<file path="config.mk">
export PLATFORM = asap7
export DESIGN_NAME = imm_extend_pipe
export DESIGN_NICKNAME = d
export VERILOG_FILES = /design/src/rtl/imm_extend_pipe.sv
export SDC_FILE = /design/constraint.sdc
export NUM_CORES = 1
export LEC_CHECK = 0
export ABC_AREA = 0
export BUFFER_PORTS_ARGS = -buffer_cell BUFx4_ASAP7_75t_R
export CORE_AREA = 1 1 10.2 10.4
export CORNER = WC
export DETAILED_ROUTE_END_ITERATION = 10
export DIE_AREA = 0 0 11.2 11.4
export GPL_TIMING_DRIVEN = 0
export PLACE_DENSITY = 0.86
export SLEW_MARGIN = 10
export SYNTH_ARGS = -nofsm -noshare
export SYNTH_HDL_FRONTEND = slang
export SYNTH_SLANG_ARGS = --single-unit
</file>
<file path="constraint.sdc">
# times in ps, capacitances in fF
create_clock -name clk -period 820 [get_ports clk]
set_input_delay 123 -clock clk [delete_from_list [all_inputs] [get_ports clk]]
set_output_delay 123 -clock clk [all_outputs]
set_load 1 [all_outputs]
</file>
<file path="src/rtl/imm_extend_pipe.sv">
// imm_extend_pipe: two-stage valid/ready immediate extender.
//   S1 holds the raw request {instr, immsrc, tag}. S2 holds the extended result
//   and drives the out_* ports. It has full backpressure and delivers one result per cycle.
//   Optional macro IMM_ROT_EN adds the rotated 8-bit immediate as mode 11.
//   Without IMM_ROT_EN, mode 11 is flagged illegal and counted in err_count.
module imm_extend_pipe #(
    parameter int XLEN     = 32,
    parameter int INSTR_W  = 24,
    parameter int BR_SHIFT = 2,
    parameter int TAG_W    = 4,
    parameter int CNT_W    = 8
) (
    input  logic               clk,
    input  logic               reset_n,
    input  logic               in_valid,
    output logic               in_ready,
    input  logic [INSTR_W-1:0] in_instr,
    input  logic [1:0]         in_immsrc,
    input  logic [TAG_W-1:0]   in_tag,
    output logic               out_valid,
    input  logic               out_ready,
    output logic [XLEN-1:0]    out_imm,
    output logic [TAG_W-1:0]   out_tag,
    output logic               out_illegal,
    output logic [CNT_W-1:0]   err_count
);

    typedef struct packed {
        logic [INSTR_W-1:0] instr;
        logic [1:0]         immsrc;
        logic [TAG_W-1:0]   tag;
    } req_t;

    typedef struct packed {
        logic [XLEN-1:0]  imm;
        logic [TAG_W-1:0] tag;
        logic             illegal;
    } rsp_t;

    // vld_pipe[1] = S1 occupied, vld_pipe[2] = S2 occupied (result on the ports)
    logic [2:1] vld_pipe;
    req_t       s1_q;
    rsp_t       s2_q;
    rsp_t       s2_d;
    logic       s1_adv;
    logic       s2_adv;

    assign s2_adv      = !vld_pipe[2] || out_ready;
    assign s1_adv      = !vld_pipe[1] || s2_adv;
    assign in_ready    = s1_adv;
    assign out_valid   = vld_pipe[2];
    assign out_imm     = s2_q.imm;
    assign out_tag     = s2_q.tag;
    assign out_illegal = s2_q.illegal;

`ifdef IMM_ROT_EN
    // Rotated immediate: the 8-bit value is rotated right by twice the 4-bit field.
    // It is duplicated into a double-width word, so a plain right shift acts as a rotate.
    logic [31:0]       rot_amt;
    logic [2*XLEN-1:0] rot_dbl;
    assign rot_amt = {27'd0, s1_q.instr[11:8], 1'b0} % 32'(XLEN);
    assign rot_dbl = {XLEN'(s1_q.instr[7:0]), XLEN'(s1_q.instr[7:0])} >> rot_amt;
`endif

    // Extend the S1 immediate according to its mode
    always_comb begin
        s2_d.tag     = s1_q.tag;
        s2_d.illegal = 1'b0;
        s2_d.imm     = '0;
        case (s1_q.immsrc)
            2'b00: s2_d.imm = XLEN'(s1_q.instr[7:0]);
            2'b01: s2_d.imm = XLEN'(s1_q.instr[11:0]);
            2'b10: s2_d.imm = XLEN'($signed(s1_q.instr)) << BR_SHIFT;
            default: begin
`ifdef IMM_ROT_EN
                s2_d.imm     = rot_dbl[XLEN-1:0];
`else
                s2_d.imm     = '0;
                s2_d.illegal = 1'b1;
`endif
            end
        endcase
    end

    // Stage registers.
    // Each stage loads only when the stage ahead can make room.
    always_ff @(posedge clk) begin
        if (!reset_n) begin
            vld_pipe <= '0;
            s1_q     <= '0;
            s2_q     <= '0;
        end else begin
            if (s2_adv) begin
                vld_pipe[2] <= vld_pipe[1];
                if (vld_pipe[1]) s2_q <= s2_d;
            end
            if (s1_adv) begin
                vld_pipe[1] <= in_valid;
                if (in_valid) s1_q <= '{instr: in_instr, immsrc: in_immsrc, tag: in_tag};
            end
        end
    end

    // Count illegal results as they are handed off, saturating at all-ones
    always_ff @(posedge clk) begin
        if (!reset_n)
            err_count <= '0;
        else if (vld_pipe[2] && out_ready && s2_q.illegal && !(&err_count))
            err_count <= err_count + 1'b1;
    end

endmodule

</file>
==> results_dict.tcl <==
set metrics [dict create \
    crit_path_start_kind "register" \
    status "finished clean" \
    p_per_area_nw_per_um2 3000 \
    final_cell_mix "86 x BUFx2, 79 x BUFx4, 71 x DFFHQNx1" \
    p_seq_share_pct 48.3 \
    crit_slowest_cell "DFFHQNx1" \
    crit_type "register to output port" \
    seq_area_frac_synth_pct 43.1 \
    core_area_um2 83.8 \
    wl_m3_um 425 \
    post-route-period-util_pct 64.1 \
    flow.area_growth_from_synthesis_pct 25.4 \
    fin_nets 519 \
    vias 3500 \
    finalWirelength_um 909 \
    clk_pin_slew_ps 54 \
    combPwrFrac_pct 15.0 \
    relSlewSlack_pct 55.6 \
    ys_ff_latch 71 \
    cts_resized 0 \
    p_sw_mw 0.0421 \
    dp.cells 542 \
    syn-cell-area_um2 48.1 \
    syn_nets 429 \
    route.m4.wl_um 101 \
    wire_per_inst_um 1.63 \
    cts_root_buf "BUFx2" \
    power.leakage_nw 895 \
    end_kind "output port" \
    rsz0062_at_grt "false" \
    grt_pass1_vias 3337 \
    boundaryPins 81 \
    drive_gt1_share_pct 52.4 \
    p_clk_share_pct 36.7 \
    m2_length_um 332 \
    grt_max_degree 13 \
    first_iter_violations 88 \
    io_buffers 79 \
    cap_violations 0 \
    dr.pass1.iters 4 \
    die_x_um 11.2 \
    clock-sinks 71 \
    swShare_pct 23.3 \
    final_common_cell "BUFx2" \
    slew_violations 0 \
    vias_per_cell 6.27 \
    finalHoldViolCount 0 \
    worstSkewPairLatency_ps 97 \
    cp_cell_sequence "OR3x1 -> BUFx2 -> BUFx4" \
    p_int_mw 0.138 \
    synth_cell_types 22 \
    required_ps 697 \
    place_congestion 0.544 \
    grtUsageTotal_pct 8.95 \
    dieArea_um2 128 \
    critPathMaxStageDelay_ps 123 \
    gr-total-overflow 0 \
    crit_family "flip-flops" \
    instances_no_fill 558 \
    yosysWarnings 1 \
    synthCells 395 \
    postRouteAntennaNets 0 \
    tns_ps 0 \
    whs_ps 84.9 \
    synthArstFlopShare_pct 0 \
    critPathArrivalTime_ps 403 \
    cts_buffers 9 \
    hold_path_class "register to register" \
    worst_slew_pin_slew_ps 142 \
    min_period_ps 526 \
    fin_skew_ps 9.14 \
    grt_pass1_wl_um 1490 \
    setup_viol 0 \
    fp.dieH_um 11.4 \
    clockBufferDepth 2 \
    h-tree-depth 3 \
    cts_tree "built" \
    crit_buf_inv 2 \
    num_rows 34 \
    cts_setup_buffers 0 \
    initial_utilization_pct 57.4 \
    ir_drop_mv 1.13 \
    diodes 0 \
    syn_area_per_cell_um2 0.122 \
    dp_hpwl_um 706 \
    cts_hold_buf 0 \
    synth_top_flop_cell "DFFHQNx1" \
    clock.fmax_mhz 1900 \
    drc 0 \
    path_max_fanout 10 \
]
registers in the layout, summed over array words and instances (netlist names):
register	flops
out_tag	4
s1_q	30
err_count	8
vld_pipe	2
out_imm	26
out_illegal	1
layer usage:
layer	share of wire, %	up-vias	global-route usage (%)
M1	-	1435	-
M2	37	1791	18.8
M3	47	223	17.3
M4	11	51	3.59
M5	5.4	0	4.30
M6	0	0	0
M7	0	-	0
synth_stat cells (5+ instances only):
cell type  instances  area share, %
OA21x2            18            3.8
NOR2x1             6            1.1
AND2x2            13            2.4
INVx1             65            5.9
AND3x1            14            2.5
BUFx2             76             12
OA211x2           49             12
DFFHQNx1          71             43
NAND2x1           24            4.4
OR3x1              8            1.5
AO21x1            21            3.8
OR5x1              5            1.2
worst paths after layout:
kind / startpoint / to / slack [ps] / cells past startpoint
max: vld_pipe[1]$_SDFFE_PN0P_ / in_ready / 294 / 3
min: err_count[7]$_SDFFE_PN0P_ / err_count[7]$_SDFFE_PN0P_ / 85 / 1
max reg2reg: err_count[2]$_SDFFE_PN0P_ / err_count[6]$_SDFFE_PN0P_ / 379 / 6
min reg2reg: err_count[7]$_SDFFE_PN0P_ / err_count[7]$_SDFFE_PN0P_ / 85 / 1
through the flow:
stage / area (um2) / total power [mW] / setup slack, ps / utilization (%)
global route: 60.3 / 0.185 / 282 / 71.9
finish: 60.3 / 0.181 / 294 / 71.9
CTS: 60.3 / 0.181 / 295 / 71.9
global placement: 58.1 / 0.117 / 357 / 69.4
floorplan: 48.1 / 0.109 / 399 / -
detailed placement: 58.1 / 0.118 / 354 / 69.4
power groups by stage:
| stage | Clock [mW] | Combinational, mW | Sequential, mW |
|---|---|---|---|
| after floorplan | 0 | 0.0188 | 0.0902 |
| after global placement | 0 | 0.0267 | 0.0905 |
| after detailed placement | 0 | 0.0270 | 0.0905 |
| after CTS | 0.0665 | 0.0271 | 0.0872 |
| after global routing | 0.0687 | 0.0284 | 0.0875 |
| final | 0.0663 | 0.0271 | 0.0872 |
cell families (layout without fill, tap and decap cells):
kind of cell | count (synthesis) | in the layout | synth area share (%)
simple gates | 77 | 77 | 14.7
compound gates | 104 | 104 | 24.2
flops | 71 | 71 | 43.1
buf+inv | 143 | 238 | 18.1
area by class of cell:
type                       count  area (um2)
timing repair buffer          79        8.06
clock buffer                  14        2.01
buffer                        78        5.83
sequential                    71        20.7
fill                         412        23.5
inverter                      65        2.84
multi-input combinational    181        18.7
clock inverter                 2       0.146
tap                           68        1.98
No activity file was read; power rests on OpenSTA's default activity.
